File: config.mk
export PLATFORM = asap7
export DESIGN_NAME = rect_fill_ctrl
export DESIGN_NICKNAME = d
export VERILOG_FILES = /design/src/rtl/rect_fill_pkg.sv /design/src/rtl/rect_fill_scan.sv /design/src/rtl/rect_fill_ctrl.sv
export SDC_FILE = /design/constraint.sdc
export NUM_CORES = 1
export LEC_CHECK = 0
export ABC_AREA = 1
export BUFFER_PORTS_ARGS = -buffer_cell BUFx2_ASAP7_75t_R
export CORE_MARGIN = 1
export CORE_UTILIZATION = 35
export CORNER = TC
export CTS_BUF_LIST = BUFx16f_ASAP7_75t_R
export DETAILED_ROUTE_END_ITERATION = 12
export GPL_TIMING_DRIVEN = 0
export SETUP_SLACK_MARGIN = 30.0
export SLEW_MARGIN = 20
export SYNTH_ARGS = -nofsm -noshare
export SYNTH_HDL_FRONTEND = slang
export SYNTH_HIERARCHICAL = 1
export SYNTH_MINIMUM_KEEP_SIZE = 0
export SYNTH_SLANG_ARGS = --single-unit
File: constraint.sdc
# times in ps, capacitances in fF
create_clock -name clock -period 760 [get_ports clock]
set_clock_uncertainty 20 [all_clocks]
set_input_delay 152 -clock clock [delete_from_list [all_inputs] [get_ports clock]]
set_output_delay 152 -clock clock [all_outputs]
set_load 2 [all_outputs]
File: src/rtl/rect_fill_pkg.sv
// ---------------------------------------------------------------------------
// rect_fill_pkg
// Shared types and constants for the rectangle fill sequencer.
//   state_t   : sequencer states (IDLE, LOAD, FILL, DONE)
//   SCREEN_*  : default visible screen size, used when clipping is enabled
//   req_t     : fill request layout at the default coordinate/colour widths,
//               for producers (command decoder) that build requests
// ---------------------------------------------------------------------------
package rect_fill_pkg;

    typedef enum logic [1:0] {
        IDLE = 2'd0,
        LOAD = 2'd1,
        FILL = 2'd2,
        DONE = 2'd3
    } state_t;

    localparam int SCREEN_W_DEFAULT = 160;
    localparam int SCREEN_H_DEFAULT = 120;

    localparam int REQ_COORD_W = 8;
    localparam int REQ_COLOR_W = 3;

    typedef struct packed {
        logic [REQ_COORD_W-1:0] x;
        logic [REQ_COORD_W-1:0] y;
        logic [REQ_COORD_W-1:0] w_m1;
        logic [REQ_COORD_W-1:0] h_m1;
        logic [REQ_COLOR_W-1:0] color;
    } req_t;

endpackage

File: src/rtl/rect_fill_scan.sv
// ---------------------------------------------------------------------------
// rect_fill_scan
// Row-major offset iterator for the rectangle fill. dx runs 0..dx_max, then
// wraps to 0 while dy advances, up to dy_max. Counters are WIDTH bits and
// never need to go past their maximum, so a full 2^WIDTH square fits.
// Ports:
//   clock, reset   : clock, asynchronous active-high reset
//   clear          : zero both offsets (start of a new fill)
//   step           : advance by one pixel
//   dx_max, dy_max : inclusive iteration bounds
//   dx, dy         : current offsets
//   last           : current offset is the final pixel of the rectangle
// ---------------------------------------------------------------------------
module rect_fill_scan #(
    parameter int WIDTH = 8
) (
    input  logic             clock,
    input  logic             reset,
    input  logic             clear,
    input  logic             step,
    input  logic [WIDTH-1:0] dx_max,
    input  logic [WIDTH-1:0] dy_max,
    output logic [WIDTH-1:0] dx,
    output logic [WIDTH-1:0] dy,
    output logic             last
);

    always_ff @(posedge clock or posedge reset) begin
        if (reset) begin
            dx <= '0;
            dy <= '0;
        end else if (clear) begin
            dx <= '0;
            dy <= '0;
        end else if (step) begin
            if (dx < dx_max) begin
                dx <= dx + 1'b1;
            end else if (dy < dy_max) begin
                dx <= '0;
                dy <= dy + 1'b1;
            end
        end
    end

    assign last = (dx == dx_max) && (dy == dy_max);

endmodule

File: src/rtl/rect_fill_ctrl.sv
// ---------------------------------------------------------------------------
// rect_fill_ctrl
// Fills an axis-aligned rectangle of one colour by emitting one pixel write
// per cycle on the plot port, in row-major order. Owns the plot port while
// busy and accepts one request at a time.
// Ports:
//   clock, reset           : clock, asynchronous active-high reset
//   req_valid / req_ready  : request handshake (ready only in IDLE)
//   req_x, req_y           : top-left corner
//   req_w_m1, req_h_m1     : width-1 / height-1
//   req_color              : fill colour
//   abort                  : end the current fill early (LOAD/FILL only)
//   plot_valid / plot_ready: pixel write handshake
//   plot_x, plot_y         : pixel coordinate (wraps mod 2^WIDTH)
//   plot_color             : pixel colour
//   busy                   : sequencer not idle
//   done                   : one-cycle pulse at the end of every fill
// Build option:
//   RECT_FILL_CLIP_EN      : clip fills to SCREEN_W x SCREEN_H; a fill whose
//                            corner lies off-screen emits no pixels.
// ---------------------------------------------------------------------------
module rect_fill_ctrl
    import rect_fill_pkg::*;
#(
    parameter int WIDTH    = 8,
    parameter int COLOR_W  = 3,
    parameter int SCREEN_W = SCREEN_W_DEFAULT,
    parameter int SCREEN_H = SCREEN_H_DEFAULT
) (
    input  logic               clock,
    input  logic               reset,
    input  logic               req_valid,
    output logic               req_ready,
    input  logic [WIDTH-1:0]   req_x,
    input  logic [WIDTH-1:0]   req_y,
    input  logic [WIDTH-1:0]   req_w_m1,
    input  logic [WIDTH-1:0]   req_h_m1,
    input  logic [COLOR_W-1:0] req_color,
    input  logic               abort,
    output logic               plot_valid,
    input  logic               plot_ready,
    output logic [WIDTH-1:0]   plot_x,
    output logic [WIDTH-1:0]   plot_y,
    output logic [COLOR_W-1:0] plot_color,
    output logic               busy,
    output logic               done
);

`ifdef RECT_FILL_CLIP_EN
    localparam bit CLIP_EN = 1'b1;
`else
    localparam bit CLIP_EN = 1'b0;
`endif

    // Screen extents and the constant one, sized to the WIDTH+1 bit domain
    // the clip arithmetic runs in.
    localparam logic [WIDTH:0] SCR_W   = (WIDTH+1)'(SCREEN_W);
    localparam logic [WIDTH:0] SCR_H   = (WIDTH+1)'(SCREEN_H);
    localparam logic [WIDTH:0] ONE_EXT = (WIDTH+1)'(1);

    // Request captured at accept time, widths follow this instance.
    typedef struct packed {
        logic [WIDTH-1:0]   x;
        logic [WIDTH-1:0]   y;
        logic [WIDTH-1:0]   w_m1;
        logic [WIDTH-1:0]   h_m1;
        logic [COLOR_W-1:0] color;
    } fill_req_t;

    state_t           state;
    fill_req_t        req_reg;
    logic [WIDTH-1:0] dx_max_reg;
    logic [WIDTH-1:0] dy_max_reg;
    logic             plot_valid_reg;
    logic             done_reg;
    logic             req_ready_reg;

    logic [WIDTH-1:0] dx;
    logic [WIDTH-1:0] dy;
    logic             last;
    logic             scan_clear;
    logic             scan_step;

    // -----------------------------------------------------------------------
    // Iteration bounds, evaluated from the captured request while in LOAD.
    // Clipping works in WIDTH+1 bits so "room to the screen edge" cannot
    // wrap when compared against the requested extent.
    // -----------------------------------------------------------------------
    logic [WIDTH:0]   x_ext;
    logic [WIDTH:0]   y_ext;
    logic [WIDTH:0]   room_x;
    logic [WIDTH:0]   room_y;
    logic             off_screen;
    logic [WIDTH-1:0] clip_dx;
    logic [WIDTH-1:0] clip_dy;
    logic [WIDTH-1:0] bound_dx;
    logic [WIDTH-1:0] bound_dy;
    logic             empty;

    always_comb begin
        x_ext      = {1'b0, req_reg.x};
        y_ext      = {1'b0, req_reg.y};
        off_screen = (x_ext >= SCR_W) || (y_ext >= SCR_H);
        // Only meaningful when the corner is on-screen, where these cannot
        // underflow.
        room_x     = SCR_W - x_ext - ONE_EXT;
        room_y     = SCR_H - y_ext - ONE_EXT;
        clip_dx    = ({1'b0, req_reg.w_m1} <= room_x) ? req_reg.w_m1 : room_x[WIDTH-1:0];
        clip_dy    = ({1'b0, req_reg.h_m1} <= room_y) ? req_reg.h_m1 : room_y[WIDTH-1:0];

        bound_dx   = CLIP_EN ? clip_dx : req_reg.w_m1;
        bound_dy   = CLIP_EN ? clip_dy : req_reg.h_m1;
        empty      = CLIP_EN && off_screen;
    end

    // -----------------------------------------------------------------------
    // Sequencer
    // -----------------------------------------------------------------------
    always_ff @(posedge clock or posedge reset) begin
        if (reset) begin
            state          <= IDLE;
            req_reg        <= '0;
            dx_max_reg     <= '0;
            dy_max_reg     <= '0;
            plot_valid_reg <= 1'b0;
            done_reg       <= 1'b0;
            req_ready_reg  <= 1'b0;
        end else begin
            case (state)
                IDLE: begin
                    if (req_valid && req_ready_reg) begin
                        req_reg.x     <= req_x;
                        req_reg.y     <= req_y;
                        req_reg.w_m1  <= req_w_m1;
                        req_reg.h_m1  <= req_h_m1;
                        req_reg.color <= req_color;
                        req_ready_reg <= 1'b0;
                        state         <= LOAD;
                    end else begin
                        // Also raises ready on the first edge after reset.
                        req_ready_reg <= 1'b1;
                    end
                end

                LOAD: begin
                    dx_max_reg <= bound_dx;
                    dy_max_reg <= bound_dy;
                    if (abort || empty) begin
                        done_reg <= 1'b1;
                        state    <= DONE;
                    end else begin
                        plot_valid_reg <= 1'b1;
                        state          <= FILL;
                    end
                end

                FILL: begin
                    // A pixel accepted alongside abort is still written; the
                    // sequencer simply stops after it.
                    if (abort || (plot_ready && last)) begin
                        plot_valid_reg <= 1'b0;
                        done_reg       <= 1'b1;
                        state          <= DONE;
                    end
                end

                DONE: begin
                    done_reg      <= 1'b0;
                    req_ready_reg <= 1'b1;
                    state         <= IDLE;
                end

                default: begin
                    plot_valid_reg <= 1'b0;
                    done_reg       <= 1'b0;
                    req_ready_reg  <= 1'b0;
                    state          <= IDLE;
                end
            endcase
        end
    end

    // Offsets restart every LOAD and advance on each accepted pixel that is
    // not the final one.
    assign scan_clear = (state == LOAD);
    assign scan_step  = (state == FILL) && plot_valid_reg && plot_ready && !last;

    rect_fill_scan #(
        .WIDTH (WIDTH)
    ) u_scan (
        .clock  (clock),
        .reset  (reset),
        .clear  (scan_clear),
        .step   (scan_step),
        .dx_max (dx_max_reg),
        .dy_max (dy_max_reg),
        .dx     (dx),
        .dy     (dy),
        .last   (last)
    );

    // Pixel coordinate is a pure function of registers, so it is stable
    // across stalls and goes to zero as soon as reset clears the request.
    assign plot_x     = req_reg.x + dx;
    assign plot_y     = req_reg.y + dy;
    assign plot_color = req_reg.color;
    assign plot_valid = plot_valid_reg;
    assign req_ready  = req_ready_reg;
    assign done       = done_reg;
    assign busy       = (state != IDLE);

endmodule
==> key figures, run 1 <==
Critical path
  • Crit Path Category: reg -> out
  • Critical path's largest stage delay: about 52 ps
  • Crit path top cell by count: INVx1
  • Crit-path cells: BUFx2, INVx1, INVx1, NOR2x1, FAx1, NOR3x1, INVx1, NAND2x1, XNOR2x2, BUFx2
  • Critical path launch point type: register
  • Worst Path Max Fanout: 6
  • Setup crit end kind: output pin
  • Slowest-stage cell, CP: DFFASRHQNx1
  • CP delay by family, top: buffers and inverters
  • WP buf/inv: 5
  • Worst EP arrival: 343 ps
  • Worst path required time: slightly below 600 ps

Place
  • DP Wirelength: 1110 um
  • Placed instance area: 84.2 um^2
  • Port Buffer Count: between 60 and 70
  • Routability cong.: about 0.56

Yosys
  • FF+latch count, synth: between 70 and 80
  • Sequential share of the synthesized area: a little under two fifths
  • Library cells used by synthesis: 35
  • Avg Cell Area, Syn: approximately 0.14 um^2
  • Warnings from Yosys: 33
  • Post-Synthesis Cells: between 500 and 600
  • Synthesized area: approximately 73 um^2

Timing
  • Max Freq: 1940 MHz
  • Rel. slew slack: 52.5%
  • Final Hold Viols: 0
  • Slew Viols, Final: 0
  • Period utilisation layout: between 60% and 70%
  • # setup viols final: 0
  • RSZ-0062 raised after global routing: no
  • Min Tclk post-route: a little over 500 ps
  • Post-Route Setup TNS: 0 ps
  • Tightest Pin Transition: ~150 ps

Detailed routing
  • M3 Wirelength: 701 um
  • DR vias/cell: between 6 and 7
  • Detail Route Antenna Nets: 0
  • Per-cell routed wire length: ~1.8 um
  • Drt pass-1 iters: 3
  • Via Count: about 4800
  • WL M4: just under 70 um
  • DRC: 0
  • Routed wire length: 1390 um
  • M2 WL: roughly 560 um
  • 1st-iter DRT viols: 73

Pwr
  • Peak supply drop: between 0.002 and 0.003 V
  • Clk pwr share: between 10% and 20%
  • Static Leak: between 60 and 70 nW
  • Switching share of power: a little over two fifths
  • Logic pwr share: about 60%
  • NetSw: between 300 and 400 uW
  • Internal power: between 500 and 600 uW
  • Seq pwr share: roughly 25%
  • PwrDens: approximately 11000 mW/mm^2

Final layout
  • Nets@finish: 719
  • Number of fill cells in the layout: approximately 1000
  • Max reg flops: 16
  • Area of the multi-input gates: ~39 um^2
  • Most common cell after layout, fill and taps aside: NAND2x1
  • Commonest non-fill, non-tap cells in the layout: NAND2x1 (97), INVx1 (78), DFFASRHQNx1 (72), TIEHIx1 (72), BUFx2 (70)
  • Register Area: ~27 um^2
  • Area Overhead vs Synth: 20.5%
  • Antenna Cells: 0
  • Post-route cell area: 87.9 um^2
  • Proportion of layout cells with a drive suffix above 1: a little under a third

Clock network
  • Clock latency on the worst-skew pair: about 49 ps
  • CTS clk-pin slew, worst paths: approximately 11 ps
  • H-tree Lvls: 3
  • Post-cts repair resize count: 0
  • Setup bufs post-CTS: 0
  • CTS buffer count: 9
  • Clock Sinks: ~70
  • Max clock buf depth: 2
  • Hold Buf Count CTS: 0
  • Clock root cell: BUFx16f
  • TritonCTS clock tree: done

Run status
  • Status: finished, final reports clean

Die
  • I/O pins: 63
  • Die Height: 16.4 um
  • Die area: about 270 um^2
  • Die W: 16.4 um
  • Core area: ~210 um^2
  • Initial core utilization: roughly 36%
  • Core Rows: between 50 and 60

GRT
  • Total grt overflow: 0
  • First-pass GRT wire length: between 2000 and 2500 um
  • Largest net degree at the start of global routing: 22
  • All-layer global routing usage: between 6 and 7%
  • Number of global-route vias before repair: about 4800

Worst hold path
  • Worst min path class: reg -> reg

Job
  • Max Cap Viol: 0
==> power groups by stage <==
stage	sequential, mW	clock, mW	combinational, mW
floorplan	0.224	0	0.469
global placement	0.230	0	0.554
detailed placement	0.230	0	0.561
CTS	0.229	0.145	0.563
global route	0.231	0.149	0.587
finish	0.227	0.143	0.557
==> worst paths after layout <==
kind                                    from            end  slack, ps  cells past startpoint
max in group asynchronous              reset  dx_max_reg[5]        502                      4
worst max register to register  u_scan/dx[1]   u_scan/dy[4]        330                     14
min in group asynchronous              reset    req_reg[26]        107                      2
worst min register to register    plot_valid     plot_valid         37                      1
worst min-delay path              plot_valid     plot_valid         37                      1
worst max-delay path            u_scan/dy[0]      plot_y[4]        245                     10
==> cells by family (layout without fill, tap and decap cells) <==
family / Yosys count / after routing / synth area share (%)
and+or+nand+nor: 185 / 185 / 24.3
adders and majority gates: 2 / 2 / 0.559
xor gates and xnor gates: 41 / 41 / 9.01
other: 2 / 72 / 0.120
buffers and inverters: 105 / 185 / 9.23
AOI/OAI and AO/OA: 125 / 125 / 19.4
DFF: 72 / 72 / 37.4
==> cells in the mapped netlist (all sizes together) <==
| cell | n | share of area, % |
|---|---|---|
| NOR2 | 49 | 6.3 |
| AOI211 | 3 | 0.72 |
| DFFASRHQN | 72 | 37 |
| NOR3 | 1 | 0.22 |
| FA | 2 | 0.56 |
| AND2 | 7 | 0.92 |
| OR2 | 1 | 0.12 |
| OR4 | 1 | 0.14 |
| XNOR2 | 9 | 2.0 |
| OA21 | 53 | 7.4 |
| AOI22 | 4 | 0.80 |
| OAI21 | 45 | 7.2 |
| OAI22 | 3 | 0.60 |
| OA22 | 1 | 0.20 |
| OR3 | 9 | 1.1 |
| INV | 83 | 5.2 |
| AO21 | 2 | 0.24 |
| AND4 | 3 | 0.42 |
| NAND2 | 98 | 12 |
| NAND3 | 12 | 2.8 |
| TIEHI | 2 | 0.12 |
| BUF | 22 | 4.1 |
| AOI21 | 14 | 2.2 |
| XOR2 | 32 | 7.0 |
| AND3 | 4 | 0.48 |
==> layout make-up <==
type	instances	share of cell area (%)
sequential	72	31.0
inverter	83	4.29
tap	106	3.52
tie	72	3.58
clock buffer	9	3.28
timing repair buffer	64	5.70
clock inverter	7	0.995
buffer	22	3.38
multi-input combinational	353	44.2
==> per-layer routing <==
layer  global-route usage (%)  share of wire (%)
M3                       13.6                 51
M6                          0                  0
M2                       14.5                 40
M4                       1.68                4.9
M7                          0                  0
M5                       2.17                4.0
==> stage by stage <==
| step | total power [mW] | instances | utilization (%) | hold WS (ps) | setup WS [ps] |
|---|---|---|---|---|---|
| floorplan | 0.693 | 602 | - | 34.8 | 331 |
| global placement | 0.784 | 770 | 40.7 | 36.8 | 300 |
| detailed placement | 0.791 | 772 | 40.9 | 38.0 | 295 |
| CTS | 0.936 | 788 | 42.8 | 37.8 | 241 |
| global route | 0.967 | 788 | 42.8 | 39.5 | 228 |
| finish | 0.927 | 788 | 42.8 | 37.3 | 245 |
(Power assumes the default switching activity.)
==> run 2, diff against run 1 <==
ABC_AREA = 0   (was 1)
clock period = 490 ps   (was 760 ps; I/O delays follow)
==> run 2 against run 1 <==
Final area is 5.6% lower. Worst hold slack better by 4.2 ps. Synthesized area decreased by 8.2%. Sequential power rose by 48%. Die area is 7.3% lower. Synthesized cell count shrank 12%. Combinational power is 23% higher. Routed wire length down 6.3%. Non-clock buffer count is 17 higher. Flip-flop and latch count stayed put. Global-route usage hardly changed.
==> key figures, run 2 <==
Timing
  • Post-Route Setup TNS: 0 ps (unchanged)
  • Min Tclk post-route: between 400 and 500 ps
  • Final Hold Viols: 0 (unchanged)
  • RSZ-0062 raised after global routing: yes
  • # setup viols final: 0 (unchanged)
  • Max Freq: ~2200 MHz
  • Period utilisation layout: between 90 and 100%
  • Slew Viols, Final: 0 (unchanged)
  • Final worst setup slack: 37.6 ps (-207 ps)
  • Tightest Pin Transition: 136 ps (-16.2 ps)
  • Rel. slew slack: 57.5% (+5.1 points)

Final layout
  • Commonest non-fill, non-tap cells in the layout: DFFASRHQNx1 (72), TIEHIx1 (72), BUFx2 (69)
  • Max reg flops: 16 (unchanged)
  • Antenna Cells: 0 (unchanged)
  • Proportion of layout cells with a drive suffix above 1: 45.2% (+13 points)
  • Number of fill cells in the layout: 942 (-6.7%)
  • Final Util: 44.6% (+1.9 points)
  • Nets@finish: 672 (-6.5%)
  • Post-Layout Cell Count: 735 (-6.7%)
  • Area Overhead vs Synth: 23.9%

Yosys
  • Async SR Flop Fraction: 100% (unchanged)
  • Most common library cells after synthesis: DFFASRHQNx1 (72), INVx1 (67), OA21x2 (54)
  • Top cells by area, synth: DFFASRHQNx1 (41%), OA21x2 (8.2%), XNOR2x2 (7.2%)
  • Synth area leader: DFFASRHQNx1
  • Main flop type after synthesis: DFFASRHQNx1
  • Share of Yosys cell area claimed by the top area cell type: 40.8% (+3.4 points)
  • Avg Cell Area, Syn: 0.143 um^2 (+4.1%)
  • FF+latch count, synth: 72 (unchanged)
  • Post-Synthesis Cells: 469 (-12%)
  • Count leader, synth: DFFASRHQNx1
  • Library cells used by synthesis: 41 (+17%)
  • Warnings from Yosys: 33 (unchanged)
  • Synthesized area: 67.0 um^2 (-8.2%)
  • Sequential share of the synthesized area: 40.8% (+3.4 points)

Die
  • Die area: 251 um^2 (-7.3%)
  • Initial core utilization: 36.0% (+0.52 points)
  • Die Height: 15.8 um (-3.7%)
  • I/O pins: 63 (unchanged)
  • Core area: 186 um^2 (-9.6%)
  • Die W: 15.8 um (-3.7%)
  • Core Rows: 50 (-5.7%)

Critical path
  • Worst Path Max Fanout: 3 (-3)
  • Crit Path Category: reg -> out
  • Worst path required time: 372 ps (-216 ps)
  • Crit-path cells: INVx2, INVx1, NOR2x1, FAx1, OA22x2, AO221x1, AND3x1, XNOR2x2, BUFx2
  • Critical path launch point type: register
  • Setup crit end kind: output pin
  • Critical path's largest stage delay: 63 ps (+11 ps)
  • Slowest-stage cell, CP: DFFASRHQNx1
  • Worst EP arrival: 334 ps (-9 ps)

GRT
  • All-layer global routing usage: 6.55% (about the same)
  • GR Util M2: 14.9% (+0.37 points)
  • GR M3 Demand/Resource: 13.1% (-0.54 points)
  • Total grt overflow: 0 (unchanged)
  • Number of global-route vias before repair: 4462 (-6.2%)
  • GRT Max-Usage Layer: M2
  • Largest net degree at the start of global routing: 22 (unchanged)
  • Grt M4 use: 1.62% (-0.056 points)
  • First-pass GRT wire length: 2110 um (-6.8%)

Pwr
  • PwrDens: 14800 mW/mm^2 (+41%)
  • Static Leak: 64.6 nW (-0.12%)
  • Peak supply drop: 0.00313 V (+19%)

Place
  • DP Wirelength: 1010 um (-9.3%)
  • Routability cong.: 0.539 (-4.0%)
  • Total placed cells including tap cells: 703 (-8.9%)
  • Worst slack at placement: 37.2 ps (-258 ps)
  • Port Buffer Count: 62 (unchanged)

Detailed routing
  • Drt pass-1 iters: 3 (unchanged)
  • Routed wire length: 1300 um (-6.3%)
  • Detail Route Antenna Nets: 0 (unchanged)
  • Per-cell routed wire length: 1.77 um (+0.40%)
  • WL M4: 70 um (+2.9%)
  • DR vias/cell: 6.22 (+2.6%)
  • M3 Wirelength: 641 um (-8.6%)
  • Via Count: 4573 (-4.3%)
  • M2 WL: 530 um (-5.4%)
  • DRC: 0 (unchanged)
  • 1st-iter DRT viols: 95 (+30%)

Clock network
  • CTS clk-pin slew, worst paths: 11 ps (about the same)
  • CTS buffer count: 9 (unchanged)
  • Hold Buf Count CTS: 0 (unchanged)
  • H-tree Lvls: 3 (unchanged)
  • Clock Sinks: 72 (unchanged)
  • Clock latency on the worst-skew pair: 47 ps (-2 ps)
  • Max clock buf depth: 2 (unchanged)
  • TritonCTS clock tree: done
  • Clock root cell: BUFx16f

Worst hold path
  • Worst min path class: reg -> reg

Run status
  • Status: finished, final reports clean

Job
  • Max Cap Viol: 0 (unchanged)
==> run 2: layout make-up <==
class | count | area [um^2] | share of cell area [%]
Multi-Input combinational cell | 304 | 34.1 | 41.0
Timing Repair Buffer | 80 | 6.44 | 7.77
Tie cell | 72 | 3.15 | 3.80
Clock inverter | 7 | 0.481 | 0.580
Buffer | 23 | 2.67 | 3.22
Clock buffer | 9 | 2.89 | 3.48
Inverter | 68 | 3.08 | 3.71
Sequential cell | 72 | 27.3 | 32.9
Tap cell | 100 | 2.92 | 3.51
==> run 2: layer usage <==
| layer | share of wire [%] | vias up |
|---|---|---|
| M7 | 0 | - |
| M6 | 0 | 0 |
| M5 | 4.4 | 0 |
| M4 | 5.4 | 49 |
| M3 | 49 | 180 |
| M2 | 41 | 2567 |
| M1 | - | 1777 |
==> run 2: stage by stage <==
step	area, um^2	total power [mW]	hold slack [ps]
6_report	83.0	1.23	41.5
5_1_grt	83.0	1.28	43.2
4_1_cts	81.9	1.22	41.5
3_5_place_dp	78.0	1.00	41.7
3_3_place_gp	77.5	0.995	40.8
2_1_floorplan	70.0	0.884	39.1
==> run 2: worst max-delay path, delay by kind of cell (launching register included) <==
family	cells	cell delay, ps
xor gates and xnor gates	1	35
adders and majority gates	1	37
AOI/OAI and AO/OA	2	58
and+or+nand+nor	2	42
buffers and inverters	3	51
DFF	1	63
==> run 2: worst paths after layout <==
| path | from | to | slack (ps) | cells past startpoint |
|---|---|---|---|---|
| max | u_scan/dx[0] | plot_x[6] | 38 | 9 |
| min reg2reg | req_ready | req_ready | 41 | 1 |
| min | req_ready | req_ready | 41 | 1 |
| max in group asynchronous | reset | req_reg[19] | 303 | 4 |
| min in group asynchronous | reset | req_reg[21] | 52 | 2 |
| max reg2reg | u_scan/dx[4] | u_scan/dy[6] | 40 | 12 |
==> run 2: power by group <==
part	internal, mW	switching, mW	leakage (nW)
clock	0.130	0.0785	5.09
combinational	0.370	0.316	46.5
sequential	0.279	0.0576	13.1
total	0.779	0.452	64.6
==> run 2: timing repair <==
action | CTS | global route
setup buffers | 6 | 10
pin swaps | 3 | 4
resized for setup | 2 | 4
setup endpoints to repair | 5 | 6
==> run 2: cell families (layout without fill, tap and decap cells) <==
logic type / after synthesis / in the layout / share of synthesized area (%)
and+or+nand+nor: 135 / 135 / 18.4
AOI/OAI and AO/OA: 118 / 118 / 20.2
buffers and inverters: 91 / 187 / 8.45
DFF: 72 / 72 / 40.8
xor gates and xnor gates: 39 / 39 / 9.49
adders and majority gates: 12 / 12 / 2.57
other: 2 / 72 / 0.131
==> run 3, diff against run 2 <==
==> constraint.sdc (replaced) <==
# times in ps, capacitances in fF
create_clock -name clock -period 490 [get_ports clock]
set_clock_uncertainty 20 [all_clocks]
set_input_delay 73.5 -clock clock [delete_from_list [all_inputs] [get_ports clock]]
set_output_delay 73.5 -clock clock [all_outputs]
set_load 2 [all_outputs]
==> run 3 against run 2 <==
Combinational power decreased by 2%. Global-route usage decreased by 0.098 points. Clock-buffer cell count unchanged. Worst hold slack got worse by 14 ps. Register-to-register slack about the same. Flip-flop and latch count unchanged. Critical endpoint is now u_scan/dy[6].
==> key figures, run 3 (same netlist as run 2, synthesis figures left out) <==
Run status
  • Status: finished, final reports clean

Final layout
  • Antenna Cells: 0 (unchanged)
  • Number of fill cells in the layout: 944 (+0.21%)
  • Nets@finish: 665 (-1.0%)
  • Register Area: 27.3 um^2 (unchanged)
  • Area Overhead vs Synth: 22.9%
  • Commonest non-fill, non-tap cells in the layout: DFFASRHQNx1 (72), TIEHIx1 (72), BUFx2 (69)
  • Proportion of layout cells with a drive suffix above 1: 43.9% (-1.2 points)
  • Max reg flops: 16 (unchanged)
  • Area of the multi-input gates: 34.1 um^2 (unchanged)

Pwr
  • PwrDens: 14800 mW/mm^2 (about the same)
  • Logic pwr share: 55.2% (-0.5 points)
  • Peak supply drop: 0.00315 V (+0.84%)
  • Clk pwr share: 17.1% (about the same)
  • NetSw: 449 uW (-0.79%)
  • Seq pwr share: 27.8% (+0.4 points)
  • Internal power: 773 uW (-0.84%)
  • Switching share of power: 36.7% (about the same)
  • Static Leak: 63.3 nW (-2.0%)

Critical path
  • WP buf/inv: 3 (unchanged)
  • Crit Path Category: reg -> reg
  • Setup crit end kind: register
  • Critical path launch point type: register
  • Crit-path cells: BUFx6f, AO22x1, OR4x2, OR5x1, NOR3x1, INVx1, AND5x1, AND3x1, OA211x2, BUFx6f, NAND3x2, AND3x2
  • Slowest-stage cell, CP: DFFASRHQNx1
  • Critical path's largest stage delay: 59 ps (-5 ps)
  • Worst EP arrival: 457 ps (+123 ps)
  • CP delay by family, top: simple AND/OR/NAND/NOR gates
  • Worst path required time: 497 ps (+125 ps)
  • Crit path top cell by count: BUFx6f
  • Worst Path Max Fanout: 10 (+7)

Detailed routing
  • Routed wire length: 1280 um (-1.5%)
  • Detail Route Antenna Nets: 0 (unchanged)
  • Per-cell routed wire length: 1.76 um (-0.52%)
  • DR vias/cell: 6.18 (-0.67%)
  • Via Count: 4499 (-1.6%)
  • DRC: 0 (unchanged)
  • 1st-iter DRT viols: 91 (-4.2%)
  • Drt pass-1 iters: 3 (unchanged)

Timing
  • Max Freq: 2220 MHz (+0.41%)
  • Rel. slew slack: 56.7% (-0.78 points)
  • Tightest Pin Transition: 138 ps (+2.51 ps)
  • Min Tclk post-route: 451 ps (-1.84 ps)
  • RSZ-0062 raised after global routing: no
  • Slew Viols, Final: 0 (unchanged)
  • Post-Route Setup TNS: 0 ps (unchanged)
  • Hold_ws: 27.0 ps (-14.5 ps)
  • Period utilisation layout: 91.9% (-0.37 points)
  • Final Hold Viols: 0 (unchanged)
  • # setup viols final: 0 (unchanged)
  • Final worst setup slack: 39.5 ps (+1.84 ps)

Die
  • Core area: 186 um^2 (unchanged)
  • Core Rows: 50 (unchanged)
  • Die area: 251 um^2 (unchanged)
  • Die W: 15.8 um (unchanged)
  • Initial core utilization: 36.0% (unchanged)
  • I/O pins: 63 (unchanged)
  • Die Height: 15.8 um (unchanged)

Job
  • Max Cap Viol: 0 (unchanged)

Worst hold path
  • Worst min path class: in -> async

Clock network
  • H-tree Lvls: 3 (unchanged)
  • TritonCTS clock tree: done
  • Clock root cell: BUFx16f
  • CTS buffer count: 9 (unchanged)
  • Max clock buf depth: 2 (unchanged)
  • Clock Sinks: 72 (unchanged)
  • Clock latency on the worst-skew pair: 47 ps (about the same)
  • CTS clk-pin slew, worst paths: 10 ps (about the same)

GRT
  • All-layer global routing usage: 6.45% (-0.098 points)
  • Largest net degree at the start of global routing: 22 (unchanged)
  • First-pass GRT wire length: 2080 um (-1.2%)
  • Total grt overflow: 0 (unchanged)
  • Number of global-route vias before repair: 4442 (-0.45%)

Place
  • Port Buffer Count: 62 (unchanged)
  • Routability cong.: 0.539 (unchanged)
  • DP Wirelength: 1010 um (unchanged)
  • Worst slack at placement: 38.8 ps (+1.68 ps)
run 3: path summary, 6_finish.rpt:
| kind | to | from | cells past startpoint | slack [ps] |
|---|---|---|---|---|
| max reg2reg | u_scan/dy[6] | u_scan/dx[4] | 12 | 39 |
| min reg2reg | req_ready | req_ready | 1 | 41 |
| min in group clock | bound_dy[5] | req_h_m1[5] | 2 | 30 |
| min | req_reg[20] | reset | 2 | 27 |
| max | u_scan/dy[6] | u_scan/dx[4] | 12 | 39 |
| max in group asynchronous | req_reg[26] | reset | 4 | 328 |
run 3: final cells by class:
class | instances | area share [%]
Sequential cell | 72 | 33.2
Clock inverter | 7 | 0.585
Buffer | 23 | 3.24
Tie cell | 72 | 3.83
Tap cell | 100 | 3.54
Timing Repair Buffer | 73 | 7.09
Inverter | 68 | 3.67
Multi-Input combinational cell | 304 | 41.4
Clock buffer | 9 | 3.51
run 3: through the flow:
stage / power, mW / util [%] / area [um^2] / instances
4_1_cts: 1.21 / 43.8 / 81.5 / 720
3_3_place_gp: 0.995 / 41.7 / 77.5 / 701
5_1_grt: 1.27 / 44.3 / 82.3 / 728
2_1_floorplan: 0.884 / - / 70.0 / 539
6_report: 1.22 / 44.3 / 82.3 / 728
3_5_place_dp: 1.00 / 42.0 / 78.0 / 703
run 3: power groups by stage:
| stage | combinational, mW | sequential, mW | clock, mW |
|---|---|---|---|
| after floorplan | 0.547 | 0.337 | 0 |
| after global placement | 0.650 | 0.345 | 0 |
| after detailed placement | 0.658 | 0.346 | 0 |
| after CTS | 0.662 | 0.343 | 0.211 |
| after global routing | 0.707 | 0.345 | 0.217 |
| final | 0.674 | 0.339 | 0.209 |
run 3: worst register-to-register path, stage by stage (launching register included):
cell,delay [ps]
DFFASRHQNx1,59
BUFx6f,25
AO22x1,29
OR4x2,51
OR5x1,49
NOR3x1,20
INVx1,11
AND5x1,31
AND3x1,23
OA211x2,39
BUFx6f,25
NAND3x2,19
AND3x2,30
run 3: routing by layer:
layer	wire [um]	up-vias	global-route usage [%]
M1	-	1763	-
M2	520	2516	14.4
M3	636	170	13.1
M4	65	50	1.62
M5	57	0	2.41
M6	0	0	0
M7	0	-	0
run 3: timing repair:
action | 4_1_cts | 5_1_grt
endpoints found under the setup margin | 2 | 2
resized for setup | 1 | 1
pin swaps | 0 | 2
hold buffers | 0 | 0
setup buffers | 1 | 8
gates cloned | 0 | 0
